Note: the PDK is modified. The flow below ran on IHP SG13G2 with a modified .lib file, in which the cells' delays, pin capacitances and power were randomly rescaled. The results are therefore not those of the original IHP SG13G2. The other PDK files (.lef, .gds, wire RC) are unchanged.

$ cat config.mk
export PLATFORM = ihp-sg13g2
export DESIGN_NAME = mult_seq_ctrl
export DESIGN_NICKNAME = d
export VERILOG_FILES = /design/src/rtl/mult_seq_ctrl.sv
export SDC_FILE = /design/constraint.sdc
export NUM_CORES = 1
export LEC_CHECK = 0
export ABC_AREA = 1
export BUFFER_PORTS_ARGS = -buffer_cell sg13g2_buf_2
export CAP_MARGIN = 20
export CORE_UTILIZATION = 23
export CTS_BUF_LIST = sg13g2_buf_8 sg13g2_buf_16
export CTS_CLUSTER_SIZE = 8
export DETAILED_ROUTE_END_ITERATION = 8
export GPL_ROUTABILITY_DRIVEN = 0
export HOLD_SLACK_MARGIN = 0.08
export LIB_FILES = /design/modified/sg13g2_stdcell_typ_1p20V_25C.lib
export PLACE_DENSITY = 0.49
export SLEW_MARGIN = 20
export SYNTH_ARGS = -nofsm -noshare
export SYNTH_HDL_FRONTEND = slang
export SYNTH_SLANG_ARGS = --single-unit
$ cat constraint.sdc
create_clock -name i_clk -period 4.45 [get_ports i_clk]
set_input_delay 0.89 -clock i_clk [delete_from_list [all_inputs] [get_ports i_clk]]
set_output_delay 0.89 -clock i_clk [all_outputs]
set_load 0.02 [all_outputs]
$ cat src/rtl/mult_seq_ctrl.sv
// -----------------------------------------------------------------------------
// mult_seq_ctrl
//   Multi-cycle multiply controller for the execute stage. It accepts one
//   operation per start handshake and processes one DIGIT-bit slice of the
//   multiplier per cycle, using shift-add accumulation on operand magnitudes.
//   It then applies sign correction and returns the full product and the
//   selected 32-bit word. Latency is WIDTH/DIGIT + 1 cycles from the accept
//   edge.
//
// Ports
//   i_clk            clock, all state changes on rising edge
//   i_rst_n          asynchronous active-low reset
//   i_start          request, sampled only while o_busy = 0
//   i_op             00 MUL, 01 MULH (s x s), 10 MULHSU (s x u), 11 MULHU (u x u)
//   i_multiplicand   operand A (signed for MULH/MULHSU)
//   i_multiplier     operand B (signed for MULH)
//   o_busy           high from the accept edge until the result is registered
//   o_done           one-cycle pulse; o_result/o_product valid
//   o_result         low word for MUL, high word otherwise
//   o_product        full 2*WIDTH product under the opcode's signedness
// -----------------------------------------------------------------------------
module mult_seq_ctrl #(
    parameter int WIDTH = 32,
    parameter int DIGIT = 4
) (
    input  logic                 i_clk,
    input  logic                 i_rst_n,
    input  logic                 i_start,
    input  logic [1:0]           i_op,
    input  logic [WIDTH-1:0]     i_multiplicand,
    input  logic [WIDTH-1:0]     i_multiplier,
    output logic                 o_busy,
    output logic                 o_done,
    output logic [WIDTH-1:0]     o_result,
    output logic [2*WIDTH-1:0]   o_product
);

    localparam int NDIG  = WIDTH / DIGIT;
    localparam int CNT_W = (NDIG > 1) ? $clog2(NDIG) : 1;
    localparam int SEL_W = $clog2(WIDTH);

    typedef enum logic [1:0] {
        S_IDLE = 2'd0,
        S_CALC = 2'd1,
        S_FIX  = 2'd2
    } state_t;

    state_t               r_state;
    state_t               w_state_nxt;
    logic [1:0]           r_op;
    logic                 r_sa;
    logic                 r_sb;
    logic [WIDTH-1:0]     r_mag_a;
    logic [WIDTH-1:0]     r_mag_b;
    logic [2*WIDTH-1:0]   r_acc;
    logic [CNT_W-1:0]     r_cnt;
    logic                 r_busy;
    logic                 r_done;
    logic [WIDTH-1:0]     r_result;
    logic [2*WIDTH-1:0]   r_product;

    logic                 w_accept;
    logic                 w_last_digit;
    logic                 w_sa;
    logic                 w_sb;
    logic [WIDTH-1:0]     w_mag_a;
    logic [WIDTH-1:0]     w_mag_b;
    logic [SEL_W-1:0]     w_dsel;
    logic [DIGIT-1:0]     w_digit;
    logic [WIDTH+DIGIT-1:0] w_pp;
    logic [2*WIDTH-1:0]   w_pp_ext;
    logic [2*WIDTH-1:0]   w_fix_prod;

    // Sign flags and magnitudes of the incoming operands. The most-negative
    // value negates to itself, which is its correct unsigned magnitude.
    assign w_sa    = ((i_op == 2'b01) || (i_op == 2'b10)) && i_multiplicand[WIDTH-1];
    assign w_sb    = (i_op == 2'b01) && i_multiplier[WIDTH-1];
    assign w_mag_a = w_sa ? (~i_multiplicand + 1'b1) : i_multiplicand;
    assign w_mag_b = w_sb ? (~i_multiplier + 1'b1) : i_multiplier;

    assign w_accept     = (r_state == S_IDLE) && i_start;
    assign w_last_digit = (r_cnt == CNT_W'(NDIG - 1));

    // One WIDTH x DIGIT partial product per cycle, placed at the digit's weight.
    assign w_dsel   = SEL_W'(r_cnt) * SEL_W'(DIGIT);
    assign w_digit  = r_mag_b[w_dsel +: DIGIT];
    assign w_pp     = {{DIGIT{1'b0}}, r_mag_a} * {{WIDTH{1'b0}}, w_digit};
    assign w_pp_ext = {{(WIDTH-DIGIT){1'b0}}, w_pp} << w_dsel;

    assign w_fix_prod = (r_sa ^ r_sb) ? (~r_acc + 1'b1) : r_acc;

    always_comb begin
        w_state_nxt = r_state;
        case (r_state)
            S_IDLE:  if (i_start) w_state_nxt = S_CALC;
            S_CALC:  if (w_last_digit) w_state_nxt = S_FIX;
            S_FIX:   w_state_nxt = S_IDLE;
            default: w_state_nxt = S_IDLE;
        endcase
    end

    always_ff @(posedge i_clk or negedge i_rst_n) begin
        if (!i_rst_n) begin
            r_state <= S_IDLE;
        end else begin
            r_state <= w_state_nxt;
        end
    end

    always_ff @(posedge i_clk or negedge i_rst_n) begin
        if (!i_rst_n) begin
            r_op      <= '0;
            r_sa      <= 1'b0;
            r_sb      <= 1'b0;
            r_mag_a   <= '0;
            r_mag_b   <= '0;
            r_acc     <= '0;
            r_cnt     <= '0;
            r_busy    <= 1'b0;
            r_done    <= 1'b0;
            r_result  <= '0;
            r_product <= '0;
        end else begin
            r_done <= 1'b0;
            if (w_accept) begin
                r_op    <= i_op;
                r_sa    <= w_sa;
                r_sb    <= w_sb;
                r_mag_a <= w_mag_a;
                r_mag_b <= w_mag_b;
                r_acc   <= '0;
                r_cnt   <= '0;
                r_busy  <= 1'b1;
            end
            if (r_state == S_CALC) begin
                r_acc <= r_acc + w_pp_ext;
                r_cnt <= r_cnt + 1'b1;
            end
            if (r_state == S_FIX) begin
                r_product <= w_fix_prod;
                r_result  <= (r_op == 2'b00) ? w_fix_prod[WIDTH-1:0]
                                             : w_fix_prod[2*WIDTH-1:WIDTH];
                r_done    <= 1'b1;
                r_busy    <= 1'b0;
            end
        end
    end

    assign o_busy    = r_busy;
    assign o_done    = r_done;
    assign o_result  = r_result;
    assign o_product = r_product;

endmodule
$ cat ihp-sg13g2_excerpts/config.mk
# From ihp-sg13g2/config.mk (excerpt)
# The design's config.mk overrides what is set with ?=.
export DONT_USE_CELLS += \
sg13g2_lgcp_1 \
sg13g2_sighold \
sg13g2_slgcp_1 \
sg13g2_dfrbp_2
export IO_PLACER_V ?= Metal2
export IO_PLACER_H ?= Metal3
export CORE_MARGIN ?= 17.5
export PLACE_DENSITY ?= 0.65
export MIN_ROUTING_LAYER    ?= Metal2
export MAX_ROUTING_LAYER    ?= Metal5
$ cat ihp-sg13g2_excerpts/tech.lef
# From ihp-sg13g2/lef/sg13g2_tech.lef (excerpt)
LAYER Metal1
  TYPE ROUTING ;
  DIRECTION HORIZONTAL ;
  PITCH 0.42 ;
  WIDTH 0.16 ;
END Metal1
LAYER Metal2
  TYPE ROUTING ;
  DIRECTION VERTICAL ;
  PITCH 0.48 ;
  WIDTH 0.20 ;
END Metal2
LAYER Metal3
  TYPE ROUTING ;
  DIRECTION HORIZONTAL ;
  PITCH 0.42 ;
  WIDTH 0.20 ;
END Metal3
LAYER Metal4
  TYPE ROUTING ;
  DIRECTION VERTICAL ;
  PITCH 0.48 ;
  WIDTH 0.20 ;
END Metal4
LAYER Metal5
  TYPE ROUTING ;
  DIRECTION HORIZONTAL ;
  PITCH 0.42 ;
  WIDTH 0.20 ;
END Metal5
# From ihp-sg13g2/lef/sg13g2_stdcell.lef (excerpt)
SITE CoreSite
  CLASS CORE ;
  SIZE 0.48 BY 3.78 ;
END CoreSite
$ cat ihp-sg13g2_excerpts/setRC.tcl
# From ihp-sg13g2/setRC.tcl (excerpt)
# kohm/um and pF/um, for estimates until the routed wires are extracted.
set_layer_rc -layer Metal2 -resistance 2.53519E-03 -capacitance 1.69121E-04
set_layer_rc -layer Metal3 -resistance 1.54329E-03 -capacitance 1.82832E-04
set_layer_rc -layer Metal4 -resistance 6.31424E-04 -capacitance 1.66454E-04
set_layer_rc -layer Metal5 -resistance 6.84051E-04 -capacitance 8.57431E-05
set_wire_rc -signal -resistance 2.07259E-03 -capacitance 1.73072E-04
set_wire_rc -clock -resistance 2.48603E-03 -capacitance 1.44812E-04
$ cat ihp-sg13g2_excerpts/modified/cells.lib
/* Modified .lib (not the original IHP SG13G2 values) */
/* Excerpt of the modified library that the flow read. Cells: for some kinds of gate, the type with
   the most total area after synthesis of run 1. It also covers part of the worst setup path after
   synthesis of run 1. Delay tables are given for some arcs of that path, cut to the rows and
   columns near its slews and loads. Of an arc's conditions, only those that set its delay on the
   path are kept. Further tables are examples, with their first few index points only. Other cells,
   attributes and tables are omitted. */
/* /design/modified/sg13g2_stdcell_typ_1p20V_25C.lib (modified) */
library (sg13g2_stdcell_typ_1p20V_25C) {
  delay_model : table_lookup;
  capacitive_load_unit (1,pf);
  leakage_power_unit : "1pW";
  time_unit : "1ns";
  voltage_unit : "1V";
  nom_voltage : 1.2;
  power_lut_template (POWER_7x7ds1) {
    variable_1 : input_transition_time;
    variable_2 : total_output_net_capacitance;
  }
  lu_table_template (TIMING_DELAY_7x7ds1) {
    variable_1 : input_net_transition;
    variable_2 : total_output_net_capacitance;
  }
  power_lut_template (passive_POWER_7x1ds1) {
    variable_1 : input_transition_time;
  }
  cell (sg13g2_a21oi_1) {
    area : 9.072;
    cell_leakage_power : 41.2117;
    pin (Y) {
      direction : "output";
      function : "!((A1*A2)+B1)";
    }
    pin (A1) {
      direction : "input";
      capacitance : 0.00280295;
    }
    pin (A2) {
      direction : "input";
      capacitance : 0.00283603;
    }
    pin (B1) {
      direction : "input";
      capacitance : 0.00267681;
    }
  }
  cell (sg13g2_a21oi_2) {
    area : 14.5152;
    pin (Y) {
      direction : "output";
      function : "!((A1*A2)+B1)";
      timing () {
        related_pin : "A1";
        timing_sense : negative_unate;
        timing_type : combinational;
        cell_fall (TIMING_DELAY_7x7ds1) {
          index_1 ("0.0186, 0.0966, 0.174, 0.3294");
          index_2 ("0.001, 0.0468");
          values ( \
            "0.0335679, 0.124275", \
            "0.0592632, 0.163364", \
            "0.0750187, 0.197615", \
            "0.0966716, 0.251906" \
          );
        }
      }
    }
    pin (A1) {
      direction : "input";
      capacitance : 0.00540613;
    }
    pin (A2) {
      direction : "input";
      capacitance : 0.00565466;
    }
    pin (B1) {
      direction : "input";
      capacitance : 0.0052453;
    }
  }
  cell (sg13g2_and2_1) {
    area : 9.072;
    cell_leakage_power : 49.5396;
    pin (X) {
      direction : "output";
      function : "(A*B)";
    }
    pin (A) {
      direction : "input";
      capacitance : 0.00279682;
    }
    pin (B) {
      direction : "input";
      capacitance : 0.00278973;
    }
  }
  cell (sg13g2_and2_2) {
    area : 10.8864;
    pin (X) {
      direction : "output";
      function : "(A*B)";
      timing () {
        related_pin : "A";
        timing_sense : positive_unate;
        timing_type : combinational;
        cell_rise (TIMING_DELAY_7x7ds1) {
          index_1 ("0.0186, 0.0966");
          index_2 ("0.001, 0.0468");
          values ( \
            "0.0525316, 0.10234", \
            "0.0758029, 0.12615" \
          );
        }
      }
    }
    pin (A) {
      direction : "input";
      capacitance : 0.0027925;
    }
    pin (B) {
      direction : "input";
      capacitance : 0.00280854;
    }
  }
  cell (sg13g2_buf_1) {
    area : 7.2576;
    cell_leakage_power : 40.8173;
    pin (X) {
      direction : "output";
      function : "A";
    }
    pin (A) {
      direction : "input";
      capacitance : 0.00276134;
    }
  }
  cell (sg13g2_buf_8) {
    area : 23.5872;
    pin (X) {
      direction : "output";
      function : "A";
      timing () {
        related_pin : "A";
        timing_sense : positive_unate;
        timing_type : combinational;
        cell_fall (TIMING_DELAY_7x7ds1) {
          index_1 ("0.0186, 0.0966");
          index_2 ("0.001, 0.1872");
          values ( \
            "0.0706057, 0.144014", \
            "0.112222, 0.186985" \
          );
        }
      }
    }
    pin (A) {
      direction : "input";
      capacitance : 0.0104503;
    }
  }
  cell (sg13g2_dfrbpq_1) {
    area : 48.9888;
    cell_leakage_power : 193.996;
    pin (Q) {
      direction : "output";
      function : "IQ";
      timing () {
        related_pin : "CLK";
        timing_sense : non_unate;
        timing_type : rising_edge;
        cell_fall (TIMING_DELAY_7x7ds1) {
          index_1 ("0.0186, 0.0966");
          index_2 ("0.001, 0.0234");
          values ( \
            "0.106457, 0.144291", \
            "0.132407, 0.170329" \
          );
        }
      }
    }
    pin (CLK) {
      direction : "input";
      capacitance : 0.00252041;
      internal_power () {
        rise_power (passive_POWER_7x1ds1) {
          index_1 ("0.0186, 0.0966, 0.174");
          values ( \
            "0.0129248, 0.0124728, 0.0125037" \
          );
        }
      }
    }
    pin (D) {
      direction : "input";
      capacitance : 0.00129185;
    }
    pin (RESET_B) {
      direction : "input";
      capacitance : 0.00462886;
    }
    ff (IQ,IQN) {
      clear : "RESET_B'";
      clocked_on : "CLK";
      next_state : "D";
    }
  }
  cell (sg13g2_inv_1) {
    area : 5.4432;
    cell_leakage_power : 27.0914;
    pin (Y) {
      direction : "output";
      function : "!(A)";
      timing () {
        related_pin : "A";
        timing_sense : negative_unate;
        timing_type : combinational;
        cell_rise (TIMING_DELAY_7x7ds1) {
          index_1 ("0.0186, 0.0966");
          index_2 ("0.001, 0.0234, 0.039");
          values ( \
            "0.0226212, 0.0933866, 0.140951", \
            "0.0438167, 0.140117, 0.189576" \
          );
        }
      }
    }
    pin (A) {
      direction : "input";
      capacitance : 0.00338359;
    }
  }
  cell (sg13g2_mux2_1) {
    area : 18.144;
    cell_leakage_power : 160.12;
    pin (X) {
      direction : "output";
      function : "(!S*A0)+(S*A1)";
      timing () {
        related_pin : "A0";
        timing_sense : positive_unate;
        timing_type : combinational;
        cell_rise (TIMING_DELAY_7x7ds1) {
          index_1 ("0.0186, 0.0966, 0.174");
          index_2 ("0.001, 0.0234");
          values ( \
            "0.0738744, 0.139909", \
            "0.107082, 0.173428", \
            "0.12968, 0.196861" \
          );
        }
      }
    }
    pin (A0) {
      direction : "input";
      capacitance : 0.00350349;
    }
    pin (A1) {
      direction : "input";
      capacitance : 0.00363461;
    }
    pin (S) {
      direction : "input";
      capacitance : 0.00636339;
    }
  }
  cell (sg13g2_nand2_1) {
    area : 7.2576;
    cell_leakage_power : 36.5605;
    pin (Y) {
      direction : "output";
      function : "!(A*B)";
      timing () {
        related_pin : "A";
        timing_sense : negative_unate;
        timing_type : combinational;
        cell_rise (TIMING_DELAY_7x7ds1) {
          index_1 ("0.0186, 0.0966");
          index_2 ("0.001, 0.0234, 0.039");
          values ( \
            "0.0268072, 0.102495, 0.153513", \
            "0.0515726, 0.152825, 0.205663" \
          );
        }
      }
    }
    pin (A) {
      direction : "input";
      capacitance : 0.00259734;
    }
    pin (B) {
      direction : "input";
      capacitance : 0.00268031;
    }
  }
  cell (sg13g2_nor2_1) {
    area : 7.2576;
    cell_leakage_power : 34.8279;
    pin (Y) {
      direction : "output";
      function : "!(A+B)";
    }
    pin (A) {
      direction : "input";
      capacitance : 0.00410492;
    }
    pin (B) {
      direction : "input";
      capacitance : 0.00394073;
    }
  }
  cell (sg13g2_nor2_2) {
    area : 10.8864;
    pin (Y) {
      direction : "output";
      function : "!(A+B)";
      timing () {
        related_pin : "A";
        timing_sense : negative_unate;
        timing_type : combinational;
        cell_fall (TIMING_DELAY_7x7ds1) {
          index_1 ("0.0186, 0.0966");
          index_2 ("0.001, 0.0234, 0.039");
          values ( \
            "0.0215168, 0.0462434, 0.0622356", \
            "0.0444898, 0.0836891, 0.103458" \
          );
        }
      }
    }
    pin (A) {
      direction : "input";
      capacitance : 0.00783448;
    }
    pin (B) {
      direction : "input";
      capacitance : 0.00756583;
    }
  }
  cell (sg13g2_o21ai_1) {
    area : 9.072;
    cell_leakage_power : 67.1192;
    pin (Y) {
      direction : "output";
      function : "!((A1+A2)*B1)";
      timing () {
        related_pin : "B1";
        timing_sense : negative_unate;
        timing_type : combinational;
        when : "(!A1 * A2)";
        cell_fall (TIMING_DELAY_7x7ds1) {
          index_1 ("0.0186, 0.0966");
          index_2 ("0.001, 0.0234");
          values ( \
            "0.0198461, 0.0815237", \
            "0.0333572, 0.107188" \
          );
        }
      }
      internal_power () {
        related_pin : "B1";
        rise_power (POWER_7x7ds1) {
          index_1 ("0.0186, 0.0966, 0.174");
          index_2 ("0.001, 0.0234, 0.039");
          values ( \
            "0.00150174, 0.00195714, 0.00195038", \
            "0.00136574, 0.00174785, 0.0017824", \
            "0.00149723, 0.00161957, 0.00174049" \
          );
        }
      }
    }
    pin (A1) {
      direction : "input";
      capacitance : 0.00418072;
    }
    pin (A2) {
      direction : "input";
      capacitance : 0.00414234;
    }
    pin (B1) {
      direction : "input";
      capacitance : 0.00397994;
    }
  }
  cell (sg13g2_or3_1) {
    area : 12.7008;
    cell_leakage_power : 43.8923;
    pin (X) {
      direction : "output";
      function : "(A+B+C)";
      timing () {
        related_pin : "A";
        timing_sense : positive_unate;
        timing_type : combinational;
        cell_rise (TIMING_DELAY_7x7ds1) {
          index_1 ("0.0186, 0.0966, 0.174");
          index_2 ("0.001, 0.0234");
          values ( \
            "0.065202, 0.133519", \
            "0.106496, 0.175212", \
            "0.134571, 0.20439" \
          );
        }
      }
    }
    pin (A) {
      direction : "input";
      capacitance : 0.00256829;
    }
    pin (B) {
      direction : "input";
      capacitance : 0.00250235;
    }
    pin (C) {
      direction : "input";
      capacitance : 0.00237905;
    }
  }
  cell (sg13g2_xnor2_1) {
    area : 14.5152;
    cell_leakage_power : 109.07;
    pin (Y) {
      direction : "output";
      function : "!(A^B)";
      internal_power () {
        related_pin : "B";
        rise_power (POWER_7x7ds1) {
          index_1 ("0.0186, 0.0966");
          index_2 ("0.001, 0.0234, 0.039");
          values ( \
            "0.00898877, 0.00895141, 0.00874748", \
            "0.00860774, 0.00878589, 0.0087426" \
          );
        }
      }
    }
    pin (A) {
      direction : "input";
      capacitance : 0.00657749;
    }
    pin (B) {
      direction : "input";
      capacitance : 0.00595332;
    }
  }
  cell (sg13g2_xor2_1) {
    area : 14.5152;
    pin (X) {
      direction : "output";
      function : "(A^B)";
      timing () {
        related_pin : "A";
        timing_sense : positive_unate;
        timing_type : combinational;
        when : "!B";
        cell_rise (TIMING_DELAY_7x7ds1) {
          index_1 ("0.0186, 0.0966");
          index_2 ("0.001, 0.0234");
          values ( \
            "0.0502848, 0.143948", \
            "0.0760914, 0.16928" \
          );
        }
      }
    }
    pin (A) {
      direction : "input";
      capacitance : 0.00672197;
    }
    pin (B) {
      direction : "input";
      capacitance : 0.00600866;
    }
  }
}
# results with the modified .lib
-- Yosys cells after proc, flatten, opt, wreduce, memory -nomap -nowiden
Cells that the tools add are included.
- flip-flop bits (word level): 235
- input bits: 69
- output and inout bits: 98
- add/subtract/negate cells: 5
- $mul: 1
- eq/ne operators: 7
- shift operators: 2
- mux-type cells: 14
- bitwise logic cells: 4
- reduce and logical (&&, ||, !) cells: 9
- operator list (cell ; number):
    2-to-1 mux 64 bit ; 3
    2-to-1 mux 32 bit ; 3
    adder 32 x 1 -> 32 bit (second input constant) ; 2
    adder 64 x 1 -> 64 bit (second input constant) ; 1
    adder 64 bit ; 1
    NOT 32 bit ; 2
    NOT 64 bit ; 1
    << shifter 36 x 5 -> 64 bit ; 1
    multiplier 32 x 4 -> 36 bit ; 1
    indexed part select 32 x 6 -> 4 bit ; 1
    2-to-1 mux 3 bit ; 2
    == test 2 x 1 -> 1 bit (second input constant) ; 2
    == test 2 bit (second input constant) ; 2
    zero test 2 bit ; 2
    2-to-1 mux 2 bit ; 2
    != test 2 bit (second input constant) ; 2
    case mux 2 bit (2 select lines) ; 1
    nonzero test 2 bit ; 2
    adder 3 x 1 -> 3 bit (second input constant) ; 1
    == test 3 bit (second input constant) ; 1
    logical AND 1 bit ; 3
    2-to-1 mux 1 bit ; 3
    AND reduction 2 bit ; 1
    logical OR 1 bit ; 1
    bitwise XOR 1 bit ; 1

-- Logic depth before layout (Yosys ltp)
Gate-level depths: netlist of run 1.
- depth in word-level cells: 5
- gate-level depth with buffers: 57
- depth with buffers taken out: 55

-- Least setup slack after synthesis of run 1
Ideal clock, no wire load.
- kind: register -> register
- start: register r_cnt[0]
- end: register r_acc[63]
- library setup time: 0.084 ns
- arrival: 4.528 ns
- setup slack: -0.162 ns
- stages on the path, launching flop included: 56
- buffers on the path: 3
- period minus slack after synthesis: 4.612 ns
- path through: dfrbpq_1 buf_16 nor2_2 buf_8 o21ai_1 nor2_2 nor2_2 and2_1 buf_8 nor2_2 xor2_1 xnor2_1 xnor2_1 xnor2_1 xnor2_1 a21oi_2 o21ai_1 a21oi_2 (+20 left out) a21oi_2 o21ai_1 and2_2 o21ai_1 o21ai_1 a21oi_2 o21ai_1 a21oi_2 o21ai_1 and2_2 o21ai_1 o21ai_1 a21oi_2 o21ai_1 a21oi_2 o21ai_1 xnor2_1 o21ai_1
- cells in the longest elaborated chain, start to end: 5
- ends and longest elaborated chain (what ; RTL line ; source):
    from (decl) ; 56 ; logic [CNT_W-1:0] r_cnt;
    from (signal assigned) ; 137 ; r_cnt <= r_cnt + 1'b1;
    indexed part select 32 x 6 -> 4 bit ; 86 ; assign w_digit = r_mag_b[w_dsel +: DIGIT];
    multiplier 32 x 4 -> 36 bit ; 87 ; assign w_pp = {{DIGIT{1'b0}}, r_mag_a} * {{WIDTH{1'b0}}, w_digit};
    << shifter 36 x 5 -> 64 bit * ; 88 ; assign w_pp_ext = {{(WIDTH-DIGIT){1'b0}}, w_pp} << w_dsel;
    adder 64 bit * ; 136 ; r_acc <= r_acc + w_pp_ext;
    2-to-1 mux 64 bit * ; 135 ; if (r_state == S_CALC) begin
    to (signal assigned) ; 136 ;
    to (decl) ; 55 ; logic [2*WIDTH-1:0] r_acc;
Every way passes the cells marked *; elsewhere a longest branch is shown, timed or not.
A chain may end at the register's enable or synchronous reset.

-- Worst setup path in the final report of run 1
- start: register r_cnt[0]
- end: register r_acc[8]
The elaborated chain is that of the path after synthesis.

-- Use of the excerpt's cells after synthesis of run 1
- instances and area (cell ; number ; area of all instances (um^2)):
    dfrbpq_1 ; 235 ; 11512.4
    o21ai_1 ; 450 ; 4082.4
    xnor2_1 ; 226 ; 3280.4
    nor2_1 ; 447 ; 3244.1
    nand2_1 ; 439 ; 3186.1
    xor2_1 ; 109 ; 1582.2
    inv_1 ; 246 ; 1339.0
    mux2_1 ; 67 ; 1215.6
    buf_1 ; 111 ; 805.6
    a21oi_1 ; 74 ; 671.3
    and2_1 ; 52 ; 471.7
    a21oi_2 ; 24 ; 348.4
    nor2_2 ; 14 ; 152.4
    buf_8 ; 6 ; 141.5
    and2_2 ; 2 ; 21.8
    or3_1 ; 1 ; 12.7
    other types (20) ; 278 ; 2916.3
    total ; 2781 ; 34984.1

-- Worst setup path after synthesis of run 1, arc by arc
Ideal clock, no wire load.
- kind: register -> register
- clock arrival at the launching flip-flop: 0.0000 ns
- arcs (cell ; arc ; edges ; slew at the input (ns) ; fanout ; load capacitance (pF) ; arc delay (ns) ; arrival at the output (ns)):
    dfrbpq_1 ; CLK -> Q ; rise -> fall ; 0.0000 ; 1 ; 0.0204 ; 0.1331 ; 0.1331
    buf_16 ; A -> X ; fall -> fall ; 0.0485 ; 8 ; 0.0591 ; 0.0982 ; 0.2314
    nor2_2 ; A -> Y ; fall -> rise ; 0.0312 ; 1 ; 0.0106 ; 0.0659 ; 0.2972
    buf_8 ; A -> X ; rise -> rise ; 0.0573 ; 10 ; 0.0338 ; 0.0981 ; 0.3953
    o21ai_1 ; B1 -> Y ; rise -> fall ; 0.0357 ; 1 ; 0.0074 ; 0.0411 ; 0.4364
    nor2_2 ; B -> Y ; fall -> rise ; 0.0412 ; 1 ; 0.0078 ; 0.0535 ; 0.4900
    nor2_2 ; A -> Y ; rise -> fall ; 0.0488 ; 2 ; 0.0056 ; 0.0367 ; 0.5266
    and2_1 ; A -> X ; fall -> fall ; 0.0234 ; 1 ; 0.0103 ; 0.0523 ; 0.5789
    buf_8 ; A -> X ; fall -> fall ; 0.0273 ; 4 ; 0.0194 ; 0.0825 ; 0.6614
    nor2_2 ; B -> Y ; fall -> rise ; 0.0260 ; 2 ; 0.0097 ; 0.0545 ; 0.7159
    xor2_1 ; A -> X ; rise -> rise ; 0.0547 ; 2 ; 0.0088 ; 0.0949 ; 0.8108
    xnor2_1 ; B -> Y ; rise -> rise ; 0.0717 ; 2 ; 0.0107 ; 0.0883 ; 0.8992
    (+32 left out) ; -- ; -- ; -- ; -- ; -- ; -- ; --
    o21ai_1 ; A2 -> Y ; fall -> rise ; 0.0562 ; 2 ; 0.0113 ; 0.0955 ; 3.7003
    a21oi_2 ; A1 -> Y ; rise -> fall ; 0.0972 ; 3 ; 0.0118 ; 0.0840 ; 3.7843
    o21ai_1 ; A2 -> Y ; fall -> rise ; 0.0609 ; 2 ; 0.0088 ; 0.0848 ; 3.8691
    and2_2 ; A -> X ; rise -> rise ; 0.0820 ; 2 ; 0.0084 ; 0.0796 ; 3.9486
    o21ai_1 ; A2 -> Y ; rise -> fall ; 0.0243 ; 3 ; 0.0093 ; 0.0496 ; 3.9982
    o21ai_1 ; A2 -> Y ; fall -> rise ; 0.0508 ; 2 ; 0.0115 ; 0.0946 ; 4.0928
    a21oi_2 ; A1 -> Y ; rise -> fall ; 0.0996 ; 2 ; 0.0098 ; 0.0801 ; 4.1729
    o21ai_1 ; A2 -> Y ; fall -> rise ; 0.0565 ; 2 ; 0.0113 ; 0.0956 ; 4.2685
    a21oi_2 ; A1 -> Y ; rise -> fall ; 0.0972 ; 3 ; 0.0127 ; 0.0861 ; 4.3545
    o21ai_1 ; A2 -> Y ; fall -> rise ; 0.0631 ; 1 ; 0.0060 ; 0.0722 ; 4.4268
    xnor2_1 ; B -> Y ; rise -> rise ; 0.0652 ; 1 ; 0.0044 ; 0.0683 ; 4.4951
    o21ai_1 ; A2 -> Y ; rise -> fall ; 0.0513 ; 1 ; 0.0013 ; 0.0328 ; 4.5278
- arrival: 4.5278 ns
- data required time: 4.3656 ns
- setup slack: -0.1622 ns

# results with the modified .lib
==> summary.md, run 1 <==
| Metric | Value |
|---|---|
| CP arrival | `~5300 ps` |
| Setup violations, final | `44` |
| Minimum clock period | `just over 5000 ps` |
| Mean routed wirelength per cell | `about 24 µm` |
| Clk pin slew, worst setup/hold paths | `about 30 ps` |
| TritonCTS buffer count | `39` |
| Most common cell in the synthesized netlist | `o21ai_1` |
| Initial Util | `between 20% and 30%` |
| CP Class | `reg2reg` |
| Post-synth net total | `around 2900` |
| Reg2reg setup slack | `-590 ps` |
| Vias | `20319` |
| DRT iter0 DRCs | `between 700 and 800` |
| Final Skew | `approximately 24 ps` |
| FP Rows | `102` |
| Worst Hold Path EP | `o_result[21]$_DFFE_PN0P_` |
| Slowest cell on crit path | `dfrbpq_2` |
| Slew Limit Fails | `0` |
| Status | `complete, but fails checks` |
| Multi-input combinational cell area | `about 0.021 mm²` |
| Startpoint types | `register` |
| CP max stage delay | `~180 ps` |
| Hold Crit Class | `reg2reg` |
| CP required | `between 4000 and 5000 ps` |
| Die Ht | `425.0 µm` |
| Vias per cell | `~5.3` |
| Rel. slew slack | `between 70% and 80%` |
| Yosys reg bits | `~240` |
| Post-DP HPWL | `~74 mm` |
| First-pass GRT wire length | `around 140 mm` |
| Sequential standard cell area | `roughly 0.012 mm²` |
| Slew @ Worst Pin | `around 730 ps` |
| Fin Setup TNS | `-11360 ps` |
| Die Area | `0.1806 mm²` |
| # port buffers | `roughly 170` |
| Synthesized instance count | `between 2000 and 3000` |
| Setup ws final | `-591.3 ps` |
| Seq/Total Area, Yosys | `32.91%` |
| Root Driver | `buf_16` |
| Top post-synthesis cells by area | `dfrbpq_1 33%, o21ai_1 12%, xnor2_1 9.4%` |
| Routed WL | `slightly above 90 mm` |
| Largest net degree at the start of global routing | `9` |
| All-Layer GR Usage | `6.539%` |
| Achievable clock frequency | `slightly below 200 MHz` |
| # DRC | `0` |
| Max-cap violations | `0` |
| Router iterations before antenna repair | `4` |
| Commonest cells post-synth | `450 x o21ai_1, 447 x nor2_1, 439 x nand2_1` |
| H-tree depth | `3` |
| # hold bufs at CTS | `0` |
| Remaining antenna violation count | `0` |
| Reg-to-reg endpoint | `r_acc[8]$_DFFE_PN0P_` |
| Worst Hold Launch | `o_result[21]$_DFFE_PN0P_` |
| I/O Pins | `around 170` |
| Cell taking the most area after synthesis | `dfrbpq_1` |
| Worst Path Max Fanout | `5` |
| Cell mode on critical path | `buf_1` |
| Top FF cell, synth | `dfrbpq_1` |
| Clock sink count | `235` |
| Worst-Skew Late Latency | `between 300 and 400 ps` |
| WHS Path Cells | `2` |
| Fin. Hold Viols | `0` |
| Setup crit end kind | `register` |
| Final Cycle Share | `113.3%` |
| Core box area | `between 0.15 and 0.2 mm²` |
| Critical R2R Launch | `r_cnt[0]$_DFFE_PN0P_` |
| Max-fanout violation count | `0` |
| Synthesized area per cell | `~13 µm²` |
| Initial antenna violation count | `0` |
| Top cell type's share of synthesized area | `between 30% and 40%` |
| CP Launch Point | `r_cnt[0]$_DFFE_PN0P_` |
| NumNets Final | `between 3000 and 4000` |
| RSZ-0062 raised after global routing | `true` |
| Failing checks | `negative setup slack` |
| Share of cells above drive strength 1 | `10.44%` |
| Max Root-Sink Buffers | `3` |
| Vias in the first global route | `21264` |
| Die width | `about 430 µm` |
| Global route overflow | `0` |
| Netlist cell types | `36` |
| TritonCTS clock tree | `built` |
| Antenna cells | `0` |
| Syn-to-layout area delta | `27.28%` |
| Netlist Area Pre-Place | `roughly 0.035 mm²` |
| Synth warn | `1` |
| R2R depth | `56` |
| # Taps | `0` |
| Fill count | `about 10000` |
-- routing by layer --
| layer | track usage, % | wire length, µm | vias to the layer above |
|---|---|---|---|
| Metal1 | - | - | 11111 |
| Metal2 | 15.10 | 46590 | 8908 |
| Metal5 | 0 | 0 | - |
| Metal3 | 11.03 | 41770 | 300 |
| Metal4 | 0.4029 | 2436 | 0 |
-- cell usage in the layout, fill, tap and decap left out, drive strengths merged --
cell type,Yosys,final
and2,54,54
nand2b,71,71
nor2,461,461
buf,133,1155
nand2,451,451
a21oi,98,98
o21ai,450,450
nor2b,59,59
xnor2,226,226
xor2,109,109
a22oi,32,32
or3,1,1
nand3,24,24
a21o,5,5
mux2,67,67
dfrbpq,235,235
and3,18,18
inv,250,251
nand4,2,2
nor4,8,8
a221oi,3,3
nor3,24,24
-- registers in the layout, indices dropped and copies added, names as in the netlist --
| register | flops |
|---|---|
| o_product | 64 |
| r_acc | 64 |
| o_result | 32 |
| r_mag_a | 32 |
| r_mag_b | 32 |
| r_cnt | 3 |
| r_op | 2 |
| r_state | 2 |
| o_busy | 1 |
| o_done | 1 |
| r_sa | 1 |
| r_sb | 1 |
-- worst max-delay path by stage --
| stage | to | slack [ps] |
|---|---|---|
| floorplan | r_acc[63]$_DFFE_PN0P_ | -150 |
| detailed placement | r_acc[63]$_DFFE_PN0P_ | -540 |
| CTS | r_acc[62]$_DFFE_PN0P_ | -330 |
| finish | r_acc[8]$_DFFE_PN0P_ | -590 |
| global route | r_acc[62]$_DFFE_PN0P_ | -950 |
| global placement | r_acc[63]$_DFFE_PN0P_ | -460 |
-- critical path, delay by kind of cell (launching register included) --
kind	cells	cell delay [ps]
buffers and inverters	36	3030
AOI/OAI and AO/OA	9	660
xor gates and xnor gates	6	570
and+or+nand+nor	5	490
DFF	1	180
-- final cells by class --
cell class	instances	area share, %
multi-input combinational	2163	47.40
sequential	235	25.87
timing repair buffer	1114	19.38
clock buffer	41	4.176
inverter	250	3.150
clock inverter	1	0.02445
-- cells by family (layout without fill, tap and decap cells) --
logic type                Yosys count  count (layout)  synth area share (%)
muxes                              67              67                 3.475
AOI/OAI and AO/OA                 588             588                 15.88
xor gates and xnor gates          335             335                 13.90
DFF                               235             235                 32.91
and+or+nand+nor                  1173            1173                 26.31
buffers and inverters             383            1406                 7.531
-- metrics by stage --
| stage | hold slack (ps) | instances | setup slack (ps) | instance area (µm²) | util, % |
|---|---|---|---|---|---|
| floorplan | 199.5 | 2781 | -146.8 | 35010 | - |
| global placement | 208.6 | 3528 | -462.9 | 40540 | 27.01 |
| detailed placement | 209.4 | 3528 | -540.9 | 40540 | 27.01 |
| CTS | 215.4 | 3847 | -328.4 | 44660 | 29.76 |
| global route | 224.7 | 3804 | -951.0 | 44530 | 29.67 |
| finish | 213.6 | 3804 | -591.3 | 44530 | 29.67 |
-- repair_timing --
| action | 4_1_cts | 5_1_grt |
|---|---|---|
| endpoints found under the setup margin | 41 | 70 |
| gates resized for setup | 55 | 56 |
| pin swaps | 58 | 91 |
| setup buffers | 282 | 84 |
Power of run 1 is not shown: default switching activity piles up to over one toggle a cycle in this logic, so the estimate is an artifact.
==> inputs of run 2 (changes only) <==
- ABC_AREA: 1 -> 0
# results with the modified .lib
==> summary.md, run 2 <==
| Metric | Value |
|---|---|
| CP Class | `reg2reg` |
| Worst Path Max Fanout | `8 (+3)` |
| Global route overflow | `0 (unchanged)` |
| Remaining antenna violation count | `0 (unchanged)` |
| R2R depth | `48 (-14%)` |
| Setup ws final | `-2267 ps (-1676 ps)` |
| Die Area | `0.2286 mm² (+27%)` |
| Vias | `27988 (+38%)` |
| CP required | `4710 ps (about the same)` |
| Minimum clock period | `6717 ps (+1676 ps)` |
| Top FF cell, synth | `dfrbpq_1` |
| Most common cell after layout, fill and taps aside | `buf_1` |
| Final Skew | `20.00 ps (-4.176 ps)` |
| Fin. Hold Viols | `0 (unchanged)` |
| All-Layer GR Usage | `7.270% (+0.73 points)` |
| FP Rows | `116 (+14%)` |
| Hold Crit Class | `reg2reg` |
| Slowest cell on crit path | `a221oi_1` |
| Setup crit end kind | `register` |
| Initial Util | `23.27% (-0.039 points)` |
| Post-synthesis simple-gate area fraction | `26.97% (+0.66 points)` |
| Complex-gate fraction of the synthesized area | `22.86% (+7.0 points)` |
| # Taps | `0 (unchanged)` |
| Seq/Total Area, Yosys | `25.50% (-7.4 points)` |
| Setup violations, final | `43 (-2.3%)` |
| Max-cap violations | `0 (unchanged)` |
| Achievable clock frequency | `148.9 MHz (-25%)` |
| WHS | `208.7 ps (-4.821 ps)` |
| Worst-Skew Late Latency | `350 ps (about the same)` |
| Startpoint types | `register` |
| Slew Limit Fails | `0 (unchanged)` |
| CP max stage delay | `330 ps (+150 ps)` |
| Sequential standard cell area | `0.01152 mm² (about the same)` |
| Netlist Area Pre-Place | `0.04516 mm² (+29%)` |
| Max Root-Sink Buffers | `3 (unchanged)` |
| Largest net degree at the start of global routing | `9 (unchanged)` |
| WHS Path Cells | `2 (unchanged)` |
| Vias in the first global route | `28292 (+33%)` |
| Core box area | `0.1941 mm² (+29%)` |
| Most common cell in the synthesized netlist | `nand2_1` |
| Clock sink count | `235 (unchanged)` |
| Initial antenna violation count | `0 (unchanged)` |
| Failing checks | `negative setup slack` |
| Fill count | `13648 (+30%)` |
| Largest family of logic cells by synthesized area | `simple AND/OR/NAND/NOR gates` |
| Cell taking the most area after synthesis | `dfrbpq_1` |
| Post-synth net total | `3718 (+30%)` |
| Syn-to-layout area delta | `22.76%` |
| H-tree depth | `3 (unchanged)` |
| Die width | `478.1 µm (+12%)` |
| Synthesized area per cell | `12.38 µm² (-1.6%)` |
| I/O Pins | `167 (unchanged)` |
| Root Driver | `buf_16` |
| Antenna cells | `0 (unchanged)` |
| Multi-input combinational cell area | `0.02971 mm² (+41%)` |
| First-pass GRT wire length | `196.0 mm (+39%)` |
| DRT iter0 DRCs | `1371 (+85%)` |
| # port buffers | `166 (unchanged)` |
| Top cell type's share of synthesized area | `25.50% (-7.4 points)` |
| TritonCTS buffer count | `39 (unchanged)` |
| NumNets Final | `4809 (+24%)` |
| Post-synthesis mux area share | `3.560% (+0.085 points)` |
| Share of cells above drive strength 1 | `11.39% (+0.95 points)` |
| Rel. slew slack | `70.84% (-0.22 points)` |
| # DRC | `0 (unchanged)` |
| Cell mode on critical path | `a221oi_1` |
| Final Cycle Share | `151.0% (+38 points)` |
| Max-fanout violation count | `0 (unchanged)` |
| Final Core Density | `28.57% (-1.1 points)` |
| Mean routed wirelength per cell | `27.64 µm (+16%)` |
| Commonest cells post-synth | `550 x nand2_1, 511 x o21ai_1, 259 x nor2_1` |
| RSZ-0062 raised after global routing | `true` |
| Status | `complete, but fails checks` |
| CP arrival | `6970 ps (+1670 ps)` |
| Vias per cell | `5.903 (+11%)` |
| Post-DP HPWL | `110.1 mm (+50%)` |
| Clk pin slew, worst setup/hold paths | `30 ps (about the same)` |
| Slew @ Worst Pin | `731.2 ps (+5.533 ps)` |
| Yosys reg bits | `235 (unchanged)` |
| Most frequent cells in the layout | `1120 x buf_1, 517 x nand2_1, 511 x o21ai_1` |
| TritonCTS clock tree | `built` |
| Synth warn | `1 (unchanged)` |
| Routed WL | `131.0 mm (+44%)` |
| Xor/xnor cell area share of the yosys netlist | `11.15% (-2.7 points)` |
| Synthesized instance count | `3649 (+31%)` |
| Top post-synthesis cells by area | `dfrbpq_1 25%, o21ai_1 10%, nand2_1 8.8%` |
| Die Ht | `478.1 µm (+12%)` |
| Netlist cell types | `41 (+14%)` |
| Router iterations before antenna repair | `4 (unchanged)` |
## run 2: changes by cell type after synthesis, moves of 59 or more
| cell | change |
|---|---|
| o21ai_1 | +61 |
| nand2_1 | +111 |
| and2_1 | +59 |
| inv_1 | -118 |
| nand3_1 | +63 |
| buf_2 | +67 |
| nor2_1 | -188 |
| a21oi_1 | +161 |
| a21o_1 | +111 |
| a221oi_1 | +73 |
| buf_1 | +130 |
| nor3_1 | +80 |
## run 2: final timing paths
kind | start | endpoint | slack (ps)
setup reg to reg | r_cnt[0]$_DFFE_PN0P_ | r_acc[63]$_DFFE_PN0P_ | -2270
setup / recovery | r_cnt[0]$_DFFE_PN0P_ | r_acc[63]$_DFFE_PN0P_ | -2270
hold / removal | o_result[20]$_DFFE_PN0P_ | o_result[20]$_DFFE_PN0P_ | 210
max in group asynchronous | i_rst_n | o_product[29]$_DFFE_PN0P_ | 2500
min in group asynchronous | i_rst_n | o_result[7]$_DFFE_PN0P_ | 770
hold reg to reg | o_result[20]$_DFFE_PN0P_ | o_result[20]$_DFFE_PN0P_ | 210
## run 2: repair_timing
action / 4_1_cts / 5_1_grt
setup endpoints to repair: 43 / 69
setup buffers: 148 / 92
hold buffers: 0 / 0
pin swaps: 93 / 104
gates resized for setup: 62 / 82
## run 2: critical path: cells and delay by family (launching register included)
family,cells,cell delay [ps]
XOR/XNOR,1,100
flip-flops,1,180
AND/OR/NAND/NOR,13,1700
buffers and inverters,5,630
multiplexers,1,150
AO/OA/AOI/OAI,28,3830
## run 2: logic make-up after synthesis
| kind of cell | Yosys count |
|---|---|
| AND/OR/NAND/NOR | 1442 |
| AO/OA/AOI/OAI | 1021 |
| buffers and inverters | 522 |
| XOR/XNOR | 347 |
| flip-flops | 235 |
| multiplexers | 82 |
## run 2: cell type report
class                           instances  share of cell area [%]
Sequential cell                       235                   20.77
Timing Repair Buffer                 1441                   20.96
Clock inverter                          1                 0.01964
Clock buffer                           41                   3.355
Multi-Input combinational cell       2892                   53.59
Inverter                              131                   1.303
## run 2: layer usage
| metal | vias up | routed length, µm | GRT usage, % |
|---|---|---|---|
| Metal1 | 14694 | - | - |
| Metal2 | 12706 | 61730 | 15.86 |
| Metal3 | 576 | 64650 | 13.21 |
| Metal4 | 12 | 4541 | 0.1740 |
| Metal5 | - | 117 | 0 |
## run 2: per-stage QoR
step | setup TNS, ps | instance area (µm²) | setup slack [ps] | cells
CTS | -44620 | 55050 | -2133 | 4738
global route | -72520 | 55440 | -2884 | 4741
floorplan | -17200 | 45420 | -1619 | 3649
finish | -51290 | 55440 | -2267 | 4741
detailed placement | -38510 | 51920 | -2293 | 4568
global placement | -36810 | 51920 | -2240 | 4568
Power of run 2 is left out for the same reason.
